===== src/rtl/ps2_key_sequencer.sv =====
// ps2_key_sequencer
// Sits between the ps2_keyboard receiver FIFO and downstream consumers.
// It pops bytes from the receiver and recovers from receiver overflow. It
// parses the make / F0 break / E0 extended scan-code grammar, tracks the
// shift and caps-lock state, and queues decoded key events in a small
// first-word-fall-through FIFO.
//
// Optional build macro: TYPEMATIC_FILTER_EN. When it is defined, a make
// that repeats the last made {ext, code} is discarded. That make is not
// pushed and does not count in key_count.
//
// Ports:
//   clk, rst          system clock; asynchronous active-high reset
//   kb_data           receiver head byte
//   kb_ready          receiver FIFO non-empty
//   kb_overflow       receiver FIFO overflowed
//   kb_nextdata_n     active-low pop strobe to the receiver (one cycle per byte)
//   kb_clrn           active-low clear to the receiver
//   evt_valid         event FIFO non-empty
//   evt_ready         consumer accepts the head event
//   evt_code          scan code of the head event
//   evt_ascii         ASCII of the head event, 0x00 if non-printable
//   evt_break         head event is a release
//   evt_ext           head event had an E0 prefix
//   shift_held        left (0x12) or right (0x59) shift is down
//   caps_lock         caps-lock toggle state
//   key_count         make events queued, wraps
//   drop_count        overflow recoveries, saturates at 0xFF
//   fsm_state         debug view of the byte-pop FSM
//
// Event handshake: the head event is held stable while evt_valid is high.
// It is removed on a clk edge where evt_valid && evt_ready. evt_ready has
// no effect while evt_valid is low. evt_* fields read 0 while evt_valid is low.
module ps2_key_sequencer #(
  parameter int EVT_DEPTH = 4,
  parameter int PTR_W     = 2
) (
  input  logic             clk,
  input  logic             rst,
  input  logic [7:0]       kb_data,
  input  logic             kb_ready,
  input  logic             kb_overflow,
  output logic             kb_nextdata_n,
  output logic             kb_clrn,
  output logic             evt_valid,
  input  logic             evt_ready,
  output logic [7:0]       evt_code,
  output logic [7:0]       evt_ascii,
  output logic             evt_break,
  output logic             evt_ext,
  output logic             shift_held,
  output logic             caps_lock,
  output logic [7:0]       key_count,
  output logic [7:0]       drop_count,
  output logic [1:0]       fsm_state
);

  localparam logic [1:0] S_IDLE = 2'd0;
  localparam logic [1:0] S_POP  = 2'd1;
  localparam logic [1:0] S_WAIT = 2'd2;
  localparam int         EVT_W  = 18;

  logic [1:0]       state;
  logic [7:0]       byte_q;
  logic             ext_q;
  logic             brk_q;
  logic             shift_l;
  logic             shift_r;
  logic [EVT_W-1:0] mem [EVT_DEPTH];
  logic [PTR_W-1:0] wr_ptr;
  logic [PTR_W-1:0] rd_ptr;
  logic [PTR_W:0]   count;
  logic             fifo_full;
  logic             do_push;
  logic             do_pop;
  logic             is_prefix;
  logic             is_discard;
  logic             filt_hit;
  logic [7:0]       ascii_c;

  // Lower-case / digit / control mapping for non-extended codes.
  function automatic logic [7:0] map_ascii(input logic [7:0] c);
    case (c)
      8'h1C: map_ascii = 8'h61; 8'h32: map_ascii = 8'h62; 8'h21: map_ascii = 8'h63;
      8'h23: map_ascii = 8'h64; 8'h24: map_ascii = 8'h65; 8'h2B: map_ascii = 8'h66;
      8'h34: map_ascii = 8'h67; 8'h33: map_ascii = 8'h68; 8'h43: map_ascii = 8'h69;
      8'h3B: map_ascii = 8'h6A; 8'h42: map_ascii = 8'h6B; 8'h4B: map_ascii = 8'h6C;
      8'h3A: map_ascii = 8'h6D; 8'h31: map_ascii = 8'h6E; 8'h44: map_ascii = 8'h6F;
      8'h4D: map_ascii = 8'h70; 8'h15: map_ascii = 8'h71; 8'h2D: map_ascii = 8'h72;
      8'h1B: map_ascii = 8'h73; 8'h2C: map_ascii = 8'h74; 8'h3C: map_ascii = 8'h75;
      8'h2A: map_ascii = 8'h76; 8'h1D: map_ascii = 8'h77; 8'h22: map_ascii = 8'h78;
      8'h35: map_ascii = 8'h79; 8'h1A: map_ascii = 8'h7A;
      8'h45: map_ascii = 8'h30; 8'h16: map_ascii = 8'h31; 8'h1E: map_ascii = 8'h32;
      8'h26: map_ascii = 8'h33; 8'h25: map_ascii = 8'h34; 8'h2E: map_ascii = 8'h35;
      8'h36: map_ascii = 8'h36; 8'h3D: map_ascii = 8'h37; 8'h3E: map_ascii = 8'h38;
      8'h46: map_ascii = 8'h39;
      8'h29: map_ascii = 8'h20;
      8'h66: map_ascii = 8'h08;
      default: map_ascii = 8'h00;
    endcase
  endfunction

  assign shift_held = shift_l | shift_r;
  assign fsm_state  = state;
  assign fifo_full  = (count == EVT_DEPTH[PTR_W:0]);
  assign evt_valid  = (count != '0);
  assign do_pop     = evt_valid && evt_ready;

  // ASCII is taken from the modifier state before this byte is decoded.
  // An overflow in the POP cycle wins, and the latched byte is lost.
  always_comb begin
    is_prefix  = (byte_q == 8'hE0) || (byte_q == 8'hF0);
    is_discard = (byte_q inside {8'h00, 8'hFF, 8'hAA, 8'hEE, 8'hFA});
    ascii_c    = 8'h00;
    if (!brk_q) begin
      if (byte_q == 8'h5A) begin
        ascii_c = 8'h0D;
      end else if (!ext_q) begin
        ascii_c = map_ascii(byte_q);
        if ((ascii_c inside {[8'h61:8'h7A]}) && (shift_held ^ caps_lock))
          ascii_c = ascii_c - 8'h20;
      end
    end
    do_push = (state == S_POP) && !kb_overflow && !is_prefix && !is_discard && !filt_hit;
  end

`ifdef TYPEMATIC_FILTER_EN
  // {ext, code} of the last make. The value 0 cannot match, because a
  // byte of 0x00 is always discarded.
  logic [8:0] last_q;
  assign filt_hit = !brk_q && ({ext_q, byte_q} == last_q);

  always_ff @(posedge clk or posedge rst) begin
    if (rst) begin
      last_q <= '0;
    end else if ((state == S_POP) && !kb_overflow && !is_prefix && !is_discard) begin
      if (brk_q) begin
        if ({ext_q, byte_q} == last_q) last_q <= '0;
      end else begin
        last_q <= {ext_q, byte_q};
      end
    end
  end
`else
  assign filt_hit = 1'b0;
`endif

  always_ff @(posedge clk or posedge rst) begin
    if (rst) begin
      state         <= S_IDLE;
      byte_q        <= '0;
      ext_q         <= 1'b0;
      brk_q         <= 1'b0;
      shift_l       <= 1'b0;
      shift_r       <= 1'b0;
      caps_lock     <= 1'b0;
      key_count     <= '0;
      drop_count    <= '0;
      kb_nextdata_n <= 1'b1;
      kb_clrn       <= 1'b0;
    end else begin
      // The clear follows overflow directly. It stays low for as long as
      // overflow is held.
      kb_clrn <= !kb_overflow;
      if (kb_overflow) begin
        state         <= S_IDLE;
        kb_nextdata_n <= 1'b1;
        ext_q         <= 1'b0;
        brk_q         <= 1'b0;
        if (drop_count != 8'hFF) drop_count <= drop_count + 8'd1;
      end else begin
        case (state)
          S_IDLE: begin
            // Gating on not-full is what back-pressures the receiver.
            if (kb_ready && !fifo_full) begin
              byte_q        <= kb_data;
              kb_nextdata_n <= 1'b0;
              state         <= S_POP;
            end
          end
          S_POP: begin
            kb_nextdata_n <= 1'b1;
            state         <= S_WAIT;
            if (byte_q == 8'hE0) begin
              ext_q <= 1'b1;
            end else if (byte_q == 8'hF0) begin
              brk_q <= 1'b1;
            end else begin
              ext_q <= 1'b0;
              brk_q <= 1'b0;
              if (do_push) begin
                if (!brk_q) key_count <= key_count + 8'd1;
                if (!ext_q) begin
                  if (byte_q == 8'h12) shift_l <= !brk_q;
                  if (byte_q == 8'h59) shift_r <= !brk_q;
                  if ((byte_q == 8'h58) && !brk_q) caps_lock <= !caps_lock;
                end
              end
            end
          end
          S_WAIT:  state <= S_IDLE;  // lets the receiver's ready settle
          default: state <= S_IDLE;
        endcase
      end
    end
  end

  always_ff @(posedge clk or posedge rst) begin
    if (rst) begin
      wr_ptr <= '0;
      rd_ptr <= '0;
      count  <= '0;
    end else begin
      if (do_push) wr_ptr <= wr_ptr + 1'b1;
      if (do_pop)  rd_ptr <= rd_ptr + 1'b1;
      case ({do_push, do_pop})
        2'b10:   count <= count + 1'b1;
        2'b01:   count <= count - 1'b1;
        default: count <= count;
      endcase
    end
  end

  always_ff @(posedge clk) begin
    if (do_push) mem[wr_ptr] <= {byte_q, ascii_c, brk_q, ext_q};
  end

  assign {evt_code, evt_ascii, evt_break, evt_ext} = evt_valid ? mem[rd_ptr] : '0;

endmodule


===== config.mk =====
export PLATFORM = asap7
export DESIGN_NAME = ps2_key_sequencer
export DESIGN_NICKNAME = d
export VERILOG_FILES = /design/src/rtl/ps2_key_sequencer.sv
export SDC_FILE = /design/constraint.sdc
export NUM_CORES = 1
export LEC_CHECK = 0
export CORE_MARGIN = 0.5
export CORE_UTILIZATION = 57
export CORNER = TC
export CTS_CLUSTER_SIZE = 40
export DETAILED_ROUTE_END_ITERATION = 7
export DONT_BUFFER_PORTS = 1
export PLACE_DENSITY_LB_ADDON = 0.08
export RECOVER_POWER = 100
export REMOVE_ABC_BUFFERS = 1
export SETUP_SLACK_MARGIN = 2.0
export SLEW_MARGIN = 10
export SYNTH_ARGS = -nofsm -noshare
export SYNTH_HDL_FRONTEND = slang
export SYNTH_SLANG_ARGS = --single-unit

===== constraint.sdc =====
# times in ps, capacitances in fF
create_clock -name clk -period 470 [get_ports clk]
set_input_delay 47 -clock clk [delete_from_list [all_inputs] [get_ports clk]]
set_output_delay 47 -clock clk [all_outputs]
set_load 0.5 [all_outputs]

==> impl_summary.txt, run 1 <==
----------------------------------------------------
[Outcome]
  Status ... finished clean

[Clocking]
  Number of gates resized after CTS ... 0
  Number of CTS-inserted buffers ... 9
  Clock transition at path regs ... 31 ps
  Maximum buffer depth of the clock tree ... 2
  TritonCTS clock tree ... done
  Latest clock arrival within the worst-skew pair ... 69 ps
  Root Buffer Master ... BUFx4
  Clock tree sinks ... 108
  H-Tree Depth ... 3

[Setup path]
  Kind of end point of the critical path ... register
  Largest delay share family, worst path ... simple AND/OR/NAND/NOR gates
  Critical path buffer and inverter count ... 2
  Critical path type ... register to register
  Most common cell type on the critical path ... OR4x1
  Required time worst endpoint ... 523 ps
  Register-to-register setup slack ... 52 ps
  Largest driver fanout on the critical path ... 24
  Worst path cell trace ... BUFx2, INVx1, OR4x1, OR4x1, OA21x2, AND3x1, AOI22x1
  Highest cell delay on the worst timing path ... 82 ps
  Startpoint types ... register
  Number of stages on the worst setup path ... 7
  Cell with the largest stage delay on the worst path ... DFFASRHQNx1
  Register-to-Register Path Depth ... 7
  CP Data Arrival Time ... 471 ps

[Run]
  Maximum Capacitance Violations ... 0

[Power]
  Total power per unit cell area ... 13400 mW/mm2
  Worst IR Drop VDD ... 3.68 mV
  Leakage ... 72.5 nW

[Timing]
  Slew at the pin closest to its max-slew limit ... 213 ps
  RSZ-0062 raised after global routing ... no
  Total count of max-transition violations in the final report ... 0
  Total negative slack ... 0 ps
  Maximum clock skew at final layout ... 5.54 ps
  Minimum clock period after layout ... 418 ps
  Hold Slack ... 6.59 ps
  Maximum clock rate ... 2.39 GHz
  Final worst setup slack ... 51.5 ps
  Tcrit/Tclk final ... 0.890
  Count of final hold-check violations ... 0
  Final Setup Violations ... 0
  Rel. slew slack ... 0.335

[Drt]
  Remaining routing DRC violations ... 0
  Detailed-route wire length per cell ... 2.16 um
  Aggregate routed wire length ... 1790 um
  Vias/cell ... 7.68
  Residual antenna-violating net count after detailed routing ... 0
  Routed length on M3 ... 882 um
  Violation count after the first detailed-routing iteration ... 178
  Detailed-route via count ... 6339
  Initial DRT Pass Iterations ... 4
  Wire length the detailed router placed on M2 ... 697 um
  M4 wire len ... 159 um

[Cells and area]
  Post-route core utilization ... 0.611
  ANT cells ... 0
  Most common cell after layout, fill and taps aside ... NAND2x1
  Fraction of layout instances using a drive strength above 1 ... 0.349
  Commonest cells after routing, fill and taps aside ... NAND2x1, OA21x2, INVx1
  Layout net count ... 741
  Post-layout instance area ... 95.0 um2
  Area Overhead vs Synth ... 4.81%

[Yosys]
  #FFs+latches synth ... 108
  Synth async-reset ratio ... 0.370
  Sequential cell area fraction in the yosys report ... 0.386
  Synthesized instance count ... 698
  Yosys warnings ... 1
  Combined area of all synthesized cells ... 90.7 um2
  Number of distinct standard cells referenced by the synthesized netlist ... 45
  Main flop type after synthesis ... DFFHQNx1
  Avg Inst Size Synth ... 0.130 um2

[Min path]
  Worst hold path depth ... 2
  Classification of the worst-slack hold path ... input port to register

[Global route]
  Via count of the first global-routing pass ... 5752
  All-layer global routing usage ... 0.122
  Overflow left after global routing ... 0
  Pin count of the biggest net entering global routing ... 45
  Wire length of the first global-routing pass ... 2820 um

[Placed design]
  Number of buffers inserted by port buffering ... 0
  Worst setup timing slack at the placement stage ... 83.0 ps
  Final estimated routing congestion in global placement ... 0.588
  Post-DP HPWL ... 1210 um
  Instance area after placement ... 91.8 um2

[Floorplanning]
  Num ports ... 54
  Die outline area ... 185 um2
  Vertical die dimension ... 13.6 um
  Area of the core region ... 156 um2
  Die width ... 13.6 um
  Initial cell density of the core ... 0.583
  Row Count ... 46

----------------------------------------------------
[timing repair]
| action | in CTS | in global routing |
|---|---|---|
| hold buffers | 19 | 0 |
| hold endpoints to repair | 14 | 0 |
| setup buffers | 0 | 0 |
[per-layer routing]
metal / global-route usage / part of all wire
M5: 0.0335 / 0.027
M4: 0.0313 / 0.089
M7: 0 / 0
M3: 0.246 / 0.49
M6: 0 / 0
M2: 0.287 / 0.39
[per-stage QoR]
step	std cells	total power, mW
finish	825	1.27
global route	825	1.32
CTS	825	1.27
detailed placement	790	1.11
global placement	790	1.10
floorplan	682	1.04
[where the power goes]
part | total [mW] | switching (mW) | internal (mW)
Clock | 0.167 | 0.0914 | 0.0756
Combinational | 0.564 | 0.254 | 0.310
Sequential | 0.540 | 0.0943 | 0.446
Total | 1.27 | 0.440 | 0.831
[kinds of logic after synthesis]
kind of cell,after synthesis,synth area share
buffers and inverters,133,0.0905
flip-flops,108,0.386
other,2,0.000965
AO/OA/AOI/OAI,203,0.250
adder cells (fa/ha/maj),1,0.00145
AND/OR/NAND/NOR,228,0.230
XOR/XNOR,23,0.0412
[worst reg2reg max path: cells and delay by family, from the launching register on]
kind                   cells  stage delay, ps
AO/OA/AOI/OAI              2              46
buffers and inverters      2             134
flip-flops                 1              82
AND/OR/NAND/NOR            3             141
[registers in the layout, indices dropped and copies added (netlist names), 2 cells and up]
| name | cells |
|---|---|
| mem | 68 |
| drop_count | 8 |
| rd_ptr | 2 |
| wr_ptr | 2 |
| count | 3 |
| fsm_state | 2 |
| byte_q | 8 |
| key_count | 8 |
[cell usage after synthesis, types with 2 or more instances]
cell type | number | area, um2
OR2x2 | 9 | 0.787
OA21x2 | 87 | 8.88
OA211x2 | 41 | 4.78
XNOR2x2 | 18 | 2.89
OR5x1 | 4 | 0.467
OAI21x1 | 9 | 1.05
AND3x1 | 27 | 2.36
OR3x1 | 10 | 0.875
AO32x1 | 10 | 1.17
AND5x1 | 5 | 0.583
AOI21x1 | 11 | 1.28
AND4x1 | 13 | 1.33
OA31x2 | 2 | 0.437
DFFASRHQNx1 | 40 | 15.2
XNOR2x1 | 3 | 0.525
DFFHQNx1 | 68 | 19.8
NAND2x1 | 94 | 8.22
OR4x1 | 15 | 1.53
INVx1 | 78 | 3.41
AND2x2 | 36 | 3.15
BUFx6f | 6 | 0.875
AOI22x1 | 9 | 1.31
BUFx2 | 39 | 2.84
AND4x2 | 2 | 0.233
BUFx3 | 8 | 0.700
NOR2x1 | 10 | 0.875
AO21x1 | 24 | 2.10
XOR2x2 | 2 | 0.321
AO211x2 | 2 | 0.467
[cell type report]
type	instances	area, um2
inverters	78	3.41
clock buffers	12	1.74
tie cells	41	1.79
well taps	92	2.68
multi-input cells	455	47.3
repair buffers	35	2.78
flip-flops and latches	108	35.0
clock inverters	4	0.321
fillers	863	60.6
[final timing paths]
path	from	endpoint
min	evt_ready	rd_ptr[0]
max in group asynchronous	rst	key_count[6]
min in group asynchronous	rst	drop_count[4]
max reg2reg	byte_q[2]	mem[0][4]
max	byte_q[2]	mem[0][4]
min reg2reg	mem[3][5]	mem[3][5]
Power figures use the tool's default switching activity.
==> run 2, diff against run 1 <==
--- a/config.mk
+++ b/config.mk
@@ -5,6 +5,7 @@
 export SDC_FILE = /design/constraint.sdc
 export NUM_CORES = 1
 export LEC_CHECK = 0
+export ABC_AREA = 1
 export CORE_MARGIN = 0.5
 export CORE_UTILIZATION = 57
 export CORNER = TC
==> constraint.sdc (replaced) <==
# times in ps, capacitances in fF
create_clock -name clk -period 470 [get_ports clk]
set_input_delay 94 -clock clk [delete_from_list [all_inputs] [get_ports clk]]
set_output_delay 94 -clock clk [all_outputs]
set_load 0.5 [all_outputs]
==> impl_summary.txt, run 2 <==
----------------------------------------------------
[Yosys]
  Synthesized instance count ... 709 (+1.6%)
  Sequential cell area fraction in the yosys report ... 0.378 (-0.00820)
  Combined area of all synthesized cells ... 92.6 um2 (+2.2%)
  Number of distinct standard cells referenced by the synthesized netlist ... 33 (-27%)
  Avg Inst Size Synth ... 0.131 um2 (+0.59%)
  Top cell type's share of synthesized area ... 0.214 (-0.00465)
  #FFs+latches synth ... 108 (unchanged)
  Yosys warnings ... 1 (unchanged)
  Area leader, netlist ... DFFHQNx1
  Cells taking the most area after synthesis ... DFFHQNx1, DFFASRHQNx1, AO21x1, NOR2x1, AOI21x1
  Main flop type after synthesis ... DFFHQNx1
  Ranking of synthesized cells by instance count ... AO21x1, NOR2x1, DFFHQNx1, INVx1
  Most frequent cell after synthesis ... AO21x1
  Synth async-reset ratio ... 0.370 (unchanged)

[Setup path]
  Kind of end point of the critical path ... register
  Startpoint types ... register
  Critical path type ... register to register
  Register-to-Register Path Depth ... 11 (+4)
  CP Data Arrival Time ... 491 ps (+20 ps)
  Required time worst endpoint ... 536 ps (+14 ps)
  Largest driver fanout on the critical path ... 21 (-13%)

[Clocking]
  Root Buffer Master ... BUFx4
  TritonCTS clock tree ... done
  Clock transition at path regs ... 31 ps (about the same)
  Number of CTS-inserted buffers ... 9 (unchanged)
  Maximum buffer depth of the clock tree ... 2 (unchanged)
  Number of gates resized after CTS ... 0 (unchanged)
  Latest clock arrival within the worst-skew pair ... 68 ps (about the same)
  Setup Buffers After CTS ... 0 (unchanged)
  Clock tree sinks ... 108 (unchanged)
  H-Tree Depth ... 3 (unchanged)
  Hold buffer count at cts ... 0 (-19)

[Timing]
  Maximum clock skew at final layout ... 4.81 ps (-0.734 ps)
  Slew at the pin closest to its max-slew limit ... 178 ps (-34.7 ps)
  RSZ-0062 raised after global routing ... no
  Rel. slew slack ... 0.443 (+0.108)
  Final worst setup slack ... 44.9 ps (-6.58 ps)
  Tcrit/Tclk final ... 0.904 (+0.0140)
  Minimum clock period after layout ... 425 ps (+6.58 ps)
  Total negative slack ... 0 ps (unchanged)
  Final Setup Violations ... 0 (unchanged)
  Maximum clock rate ... 2.35 GHz (-1.5%)
  Count of final hold-check violations ... 0 (unchanged)
  Total count of max-transition violations in the final report ... 0 (unchanged)

[Drt]
  Violation count after the first detailed-routing iteration ... 142 (-20%)
  Routed length on M3 ... 860 um (-2.5%)
  Vias/cell ... 7.13 (-7.2%)
  Wire length the detailed router placed on M2 ... 657 um (-5.7%)
  Residual antenna-violating net count after detailed routing ... 0 (unchanged)
  M4 wire len ... 127 um (-20%)
  Detailed-route wire length per cell ... 2.01 um (-7.3%)
  Aggregate routed wire length ... 1680 um (-5.7%)
  Initial DRT Pass Iterations ... 2 (-2)
  Detailed-route via count ... 5981 (-5.6%)
  Remaining routing DRC violations ... 0 (unchanged)

[Placed design]
  Number of buffers inserted by port buffering ... 0 (unchanged)
  Final estimated routing congestion in global placement ... 0.567 (-3.6%)
  Worst setup timing slack at the placement stage ... 65.7 ps (-17.3 ps)
  Post-DP HPWL ... 1270 um (+5.5%)

[Floorplanning]
  Vertical die dimension ... 13.7 um (+1.0%)
  Num ports ... 54 (unchanged)
  Die width ... 13.7 um (+1.0%)
  Area of the core region ... 161 um2 (+3.5%)
  Die outline area ... 189 um2 (+2.0%)
  Initial cell density of the core ... 0.575 (-0.00746)
  Row Count ... 47 (+2.2%)

[Global route]
  M2 track demand over resource in global routing ... 0.269 (-0.0175)
  Pin count of the biggest net entering global routing ... 36 (-20%)
  Wire length of the first global-routing pass ... 2760 um (-2.4%)
  Global Route M4 Usage ... 0.0208 (-0.0105)
  Most used routing layer in global routing ... M2
  Via count of the first global-routing pass ... 5617 (-2.3%)
  M3 Resource Use GR ... 0.231 (-0.0146)
  All-layer global routing usage ... 0.113 (-0.00884)
  Overflow left after global routing ... 0 (unchanged)

[Cells and area]
  Commonest cells after routing, fill and taps aside ... AO21x1, NOR2x1, DFFHQNx1
  ANT cells ... 0 (unchanged)
  Layout net count ... 753 (+1.6%)
  Top reg by flops ... mem
  Fraction of layout instances using a drive strength above 1 ... 0.168 (-0.181)
  Most common cell after layout, fill and taps aside ... AO21x1
  Max FFs per register ... 68 (unchanged)
  Area Overhead vs Synth ... 4.05%

[Power]
  Switching power as a share of total power ... 0.416 (+0.0703)
  Clk network pwr share ... 0.109 (-0.022)
  Switching power ... 628 uW (+43%)
  Comb pwr share ... 0.510 (+0.066)
  Worst IR Drop VDD ... 3.33 mV (-9.6%)
  Leakage ... 69.3 nW (-4.5%)
  Total power per unit cell area ... 15700 mW/mm2 (+17%)
  Share of total power in sequential cells ... 0.381 (-0.044)
  Internal Dissipation ... 881 uW (+6.0%)

[Min path]
  Worst hold path depth ... 1 (-1)
  Classification of the worst-slack hold path ... input port to register

[Outcome]
  Status ... finished clean

[Run]
  Maximum Capacitance Violations ... 0 (unchanged)

----------------------------------------------------
-- run 2: changes by cell type after synthesis, sizes merged, moves of 15 or more --
cell,previous run,this run
AO21,25,149
BUF,55,35
XOR2,2,21
NOR2,10,91
OA211,41,0
OAI21,9,51
XNOR2,21,1
AOI21,11,51
NAND2,94,59
OA21,87,5
AND2,37,22
-- run 2: layout make-up --
cell class | instances | area [um2]
tie | 41 | 1.79
sequential | 108 | 35.0
clock buffer | 12 | 1.63
fill | 878 | 64.6
clock inverter | 4 | 0.350
tap | 94 | 2.74
timing repair buffer | 16 | 1.41
inverter | 72 | 3.38
multi-input combinational | 492 | 50.1
-- run 2: worst paths after layout --
kind | startpoint | end | slack, ps
max | byte_q[1] | mem[2][13] | 45
min | kb_data[3] | byte_q[3] | 24
max reg2reg | byte_q[1] | mem[2][13] | 45
min reg2reg | mem[3][15] | mem[3][15] | 51
max in group asynchronous | rst | wr_ptr[1] | 303
min in group asynchronous | rst | drop_count[1] | 45
-- run 2: routing by layer --
layer	vias to the layer above	part of all wire
M7	-	0
M6	0	0
M5	0	0.023
M4	46	0.075
M3	291	0.51
M2	3296	0.39
M1	2348	-
-- run 2: metrics by stage --
step / cell area (um2) / std cells / hold slack (ps) / utilization / power (mW)
5_1_grt: 96.4 / 839 / 17.3 / 0.599 / 1.57
3_3_place_gp: 95.0 / 823 / 50.9 / 0.590 / 1.36
2_1_floorplan: 90.8 / 713 / 49.6 / - / 1.26
4_1_cts: 97.0 / 839 / 15.6 / 0.602 / 1.52
3_5_place_dp: 95.0 / 823 / 51.3 / 0.590 / 1.37
6_report: 96.4 / 839 / 24.4 / 0.599 / 1.51
-- run 2: logic make-up (layout without fill, tap and decap cells) --
family          after synthesis  after routing  share of synthesized area
compound gates              262            262                      0.288
simple gates                208            208                      0.220
flops                       108            108                      0.378
buf+inv                     107            104                     0.0757
xor+xnor                     22             22                     0.0381
other cells                   2             41                   0.000944
-- run 2: power groups by stage --
stage               Sequential (mW)  Clock [mW]  Combinational, mW
floorplan                     0.604           0              0.654
global placement              0.586           0              0.769
detailed placement            0.589           0              0.777
CTS                           0.577       0.166              0.778
global route                  0.584       0.175              0.812
finish                        0.575       0.165              0.770
-- run 2: worst max-delay path, cell delays in order (launching register included) --
cell and delay (ps):
DFFASRHQNx1 103, INVx3 32, NAND2x1 39, NOR2x1 33, NAND2x2 20, NAND2x1 15, NOR2x2 16, NAND2x2 21
NOR2x1 33, BUFx3 51, NOR2x1 22, AO21x2 28
==> run 3, diff against run 2 <==
--- a/config.mk
+++ b/config.mk
@@ -5,7 +5,6 @@
 export SDC_FILE = /design/constraint.sdc
 export NUM_CORES = 1
 export LEC_CHECK = 0
-export ABC_AREA = 1
 export CORE_MARGIN = 0.5
 export CORE_UTILIZATION = 57
 export CORNER = TC
==> impl_summary.txt, run 3 (same netlist as run 1, synthesis figures left out) <==
----------------------------------------------------
[Clocking]
  Number of gates resized after CTS ... 0 (unchanged)
  Latest clock arrival within the worst-skew pair ... 68 ps (about the same)
  Maximum buffer depth of the clock tree ... 2 (unchanged)
  Hold buffer count at cts ... 0 (unchanged)
  Root Buffer Master ... BUFx4
  Setup Buffers After CTS ... 0 (unchanged)
  Clock transition at path regs ... 30 ps (-2 ps)
  Number of CTS-inserted buffers ... 9 (unchanged)
  TritonCTS clock tree ... done
  H-Tree Depth ... 3 (unchanged)
  Clock tree sinks ... 108 (unchanged)

[Timing]
  Tcrit/Tclk final ... 0.907 (+0.00310)
  Maximum clock rate ... 2.34 GHz (-0.34%)
  Total negative slack ... 0 ps (unchanged)
  Final Setup Violations ... 0 (unchanged)
  Slew at the pin closest to its max-slew limit ... 219 ps (+41.1 ps)
  Total count of max-transition violations in the final report ... 0 (unchanged)
  Maximum clock skew at final layout ... 5.76 ps (+0.954 ps)
  Hold Slack ... 26.8 ps (+2.40 ps)
  Rel. slew slack ... 0.315 (-0.128)
  Minimum clock period after layout ... 427 ps (+1.46 ps)
  Count of final hold-check violations ... 0 (unchanged)
  RSZ-0062 raised after global routing ... no

[Setup path]
  Reg-to-reg critical path startpoint ... byte_q[2]
  Worst path cell trace ... BUFx2, INVx1, OR4x1, OR4x1, OA21x2, AND3x1, AOI22x1
  Highest cell delay on the worst timing path ... 83 ps (-19 ps)
  Register-to-Register Path Depth ... 7 (-4)
  Largest driver fanout on the critical path ... 24 (+14%)
  Most common cell type on the critical path ... OR4x1
  Critical path type ... register to register
  Endpoint of the worst-slack reg-to-reg timing path ... mem[0][4]
  Largest delay share family, worst path ... simple AND/OR/NAND/NOR gates
  CP Data Arrival Time ... 478 ps (-14 ps)
  Critical path buffer and inverter count ... 2 (unchanged)
  Register-to-register setup slack ... 43 ps (about the same)
  Kind of end point of the critical path ... register
  Cell with the largest stage delay on the worst path ... DFFASRHQNx1
  Startpoint types ... register
  Number of stages on the worst setup path ... 7 (-4)
  Required time worst endpoint ... 521 ps (-15 ps)

[Cells and area]
  Area Overhead vs Synth ... 2.97%
  Max FFs per register ... 68 (unchanged)
  Non-filler cells, final ... 804 (-4.2%)
  Count of fill cells added during filler insertion ... 851 (-3.1%)
  Area taken by multi-input logic gates ... 47.3 um2 (-5.5%)
  Sequential cell area ... 35.0 um2 (unchanged)
  ANT cells ... 0 (unchanged)
  Top reg by flops ... mem
  Most common cell after layout, fill and taps aside ... NAND2x1
  Layout net count ... 720 (-4.4%)
  Fraction of layout instances using a drive strength above 1 ... 0.331 (+0.164)
  Commonest cells after routing, fill and taps aside ... NAND2x1, OA21x2, INVx1

[Run]
  Maximum Capacitance Violations ... 0 (unchanged)

[Floorplanning]
  Row Count ... 46 (-2.1%)
  Num ports ... 54 (unchanged)
  Initial cell density of the core ... 0.583 (+0.00746)
  Die width ... 13.6 um (-0.99%)
  Area of the core region ... 156 um2 (-3.4%)
  Vertical die dimension ... 13.6 um (-0.99%)
  Die outline area ... 185 um2 (-2.0%)

[Global route]
  All-layer global routing usage ... 0.123 (+0.00986)
  Wire length of the first global-routing pass ... 2840 um (+3.0%)
  Pin count of the biggest net entering global routing ... 70 (+94%)
  Via count of the first global-routing pass ... 5662 (+0.80%)
  Overflow left after global routing ... 0 (unchanged)

[Power]
  Switching power as a share of total power ... 0.342 (-0.0739)
  Internal Dissipation ... 828 uW (-6.1%)
  Clk network pwr share ... 0.129 (+0.020)
  Share of total power in sequential cells ... 0.425 (+0.044)
  Total power after layout ... 1.26 mW (-17%)
  Total power per unit cell area ... 13500 mW/mm2 (-14%)
  Leakage ... 70.8 nW (+2.2%)
  Switching power ... 431 uW (-31%)
  Worst IR Drop VDD ... 3.88 mV (+16%)
  Comb pwr share ... 0.446 (-0.064)

[Drt]
  Vias/cell ... 7.71 (+8.2%)
  Violation count after the first detailed-routing iteration ... 124 (-13%)
  Remaining routing DRC violations ... 0 (unchanged)
  Detailed-route wire length per cell ... 2.21 um (+10%)
  Initial DRT Pass Iterations ... 4 (+2)
  Residual antenna-violating net count after detailed routing ... 0 (unchanged)
  Detailed-route via count ... 6199 (+3.6%)
  Aggregate routed wire length ... 1780 um (+5.5%)

[Placed design]
  Number of buffers inserted by port buffering ... 0 (unchanged)
  Placed cells ... 788 (-4.3%)
  Final estimated routing congestion in global placement ... 0.575 (+1.4%)
  Post-DP HPWL ... 1220 um (-3.8%)

[Min path]
  Worst hold path depth ... 1 (unchanged)
  Startpoint of the worst hold path ... kb_overflow
  Worst Hold Endpoint ... kb_clrn
  Classification of the worst-slack hold path ... input port to register

[Outcome]
  Status ... finished clean

----------------------------------------------------
-- run 3: changes by cell type in the layout (fill, tap and decap cells not counted), moves of 20 or more --
cell | previous run | this run
AO21x1 | 128 | 24
AO21x2 | 21 | 1
AOI21x1 | 51 | 11
NAND2x1 | 50 | 94
NOR2x1 | 85 | 10
OA211x2 | 0 | 41
OA21x2 | 5 | 87
OAI21x1 | 51 | 9
-- run 3: routing by layer --
metal,global-route usage,vias to the layer above,wire length [um]
M1,-,2347,-
M2,0.282,3441,667
M3,0.254,374,902
M4,0.0289,37,161
M5,0.0358,0,45
M6,0,0,0
M7,0,-,0
-- run 3: cell type report --
cell class                      count  area share
Multi-Input combinational cell    455       0.507
Sequential cell                   108       0.375
Inverter                           78      0.0365
Tap cell                           92      0.0287
Clock buffer                       16      0.0212
Tie cell                           41      0.0192
Timing Repair Buffer               14      0.0126
-- run 3: power by group through the flow --
| stage | combinational [mW] | clock [mW] | sequential (mW) |
|---|---|---|---|
| final | 0.561 | 0.163 | 0.535 |
| after global routing | 0.590 | 0.174 | 0.542 |
| after CTS | 0.562 | 0.165 | 0.535 |
| after detailed placement | 0.560 | 0 | 0.547 |
| after global placement | 0.553 | 0 | 0.545 |
| after floorplan | 0.455 | 0 | 0.581 |
-- run 3: worst max path at each step --
stage	slack [ps]	to	start
2_1_floorplan	2	mem[2][5]	byte_q[1]
3_3_place_gp	82	mem[0][2]	byte_q[2]
3_5_place_dp	78	mem[0][2]	byte_q[2]
4_1_cts	75	mem[0][4]	byte_q[2]
5_1_grt	33	mem[0][4]	byte_q[2]
6_report	43	mem[0][4]	byte_q[2]
-- run 3: per-stage QoR --
step,setup slack [ps],util,instance area (um2)
floorplan,1.99,-,87.6
global placement,82.4,0.588,91.5
detailed placement,78.0,0.588,91.5
CTS,74.7,0.601,93.5
global route,33.1,0.600,93.4
finish,43.5,0.600,93.4
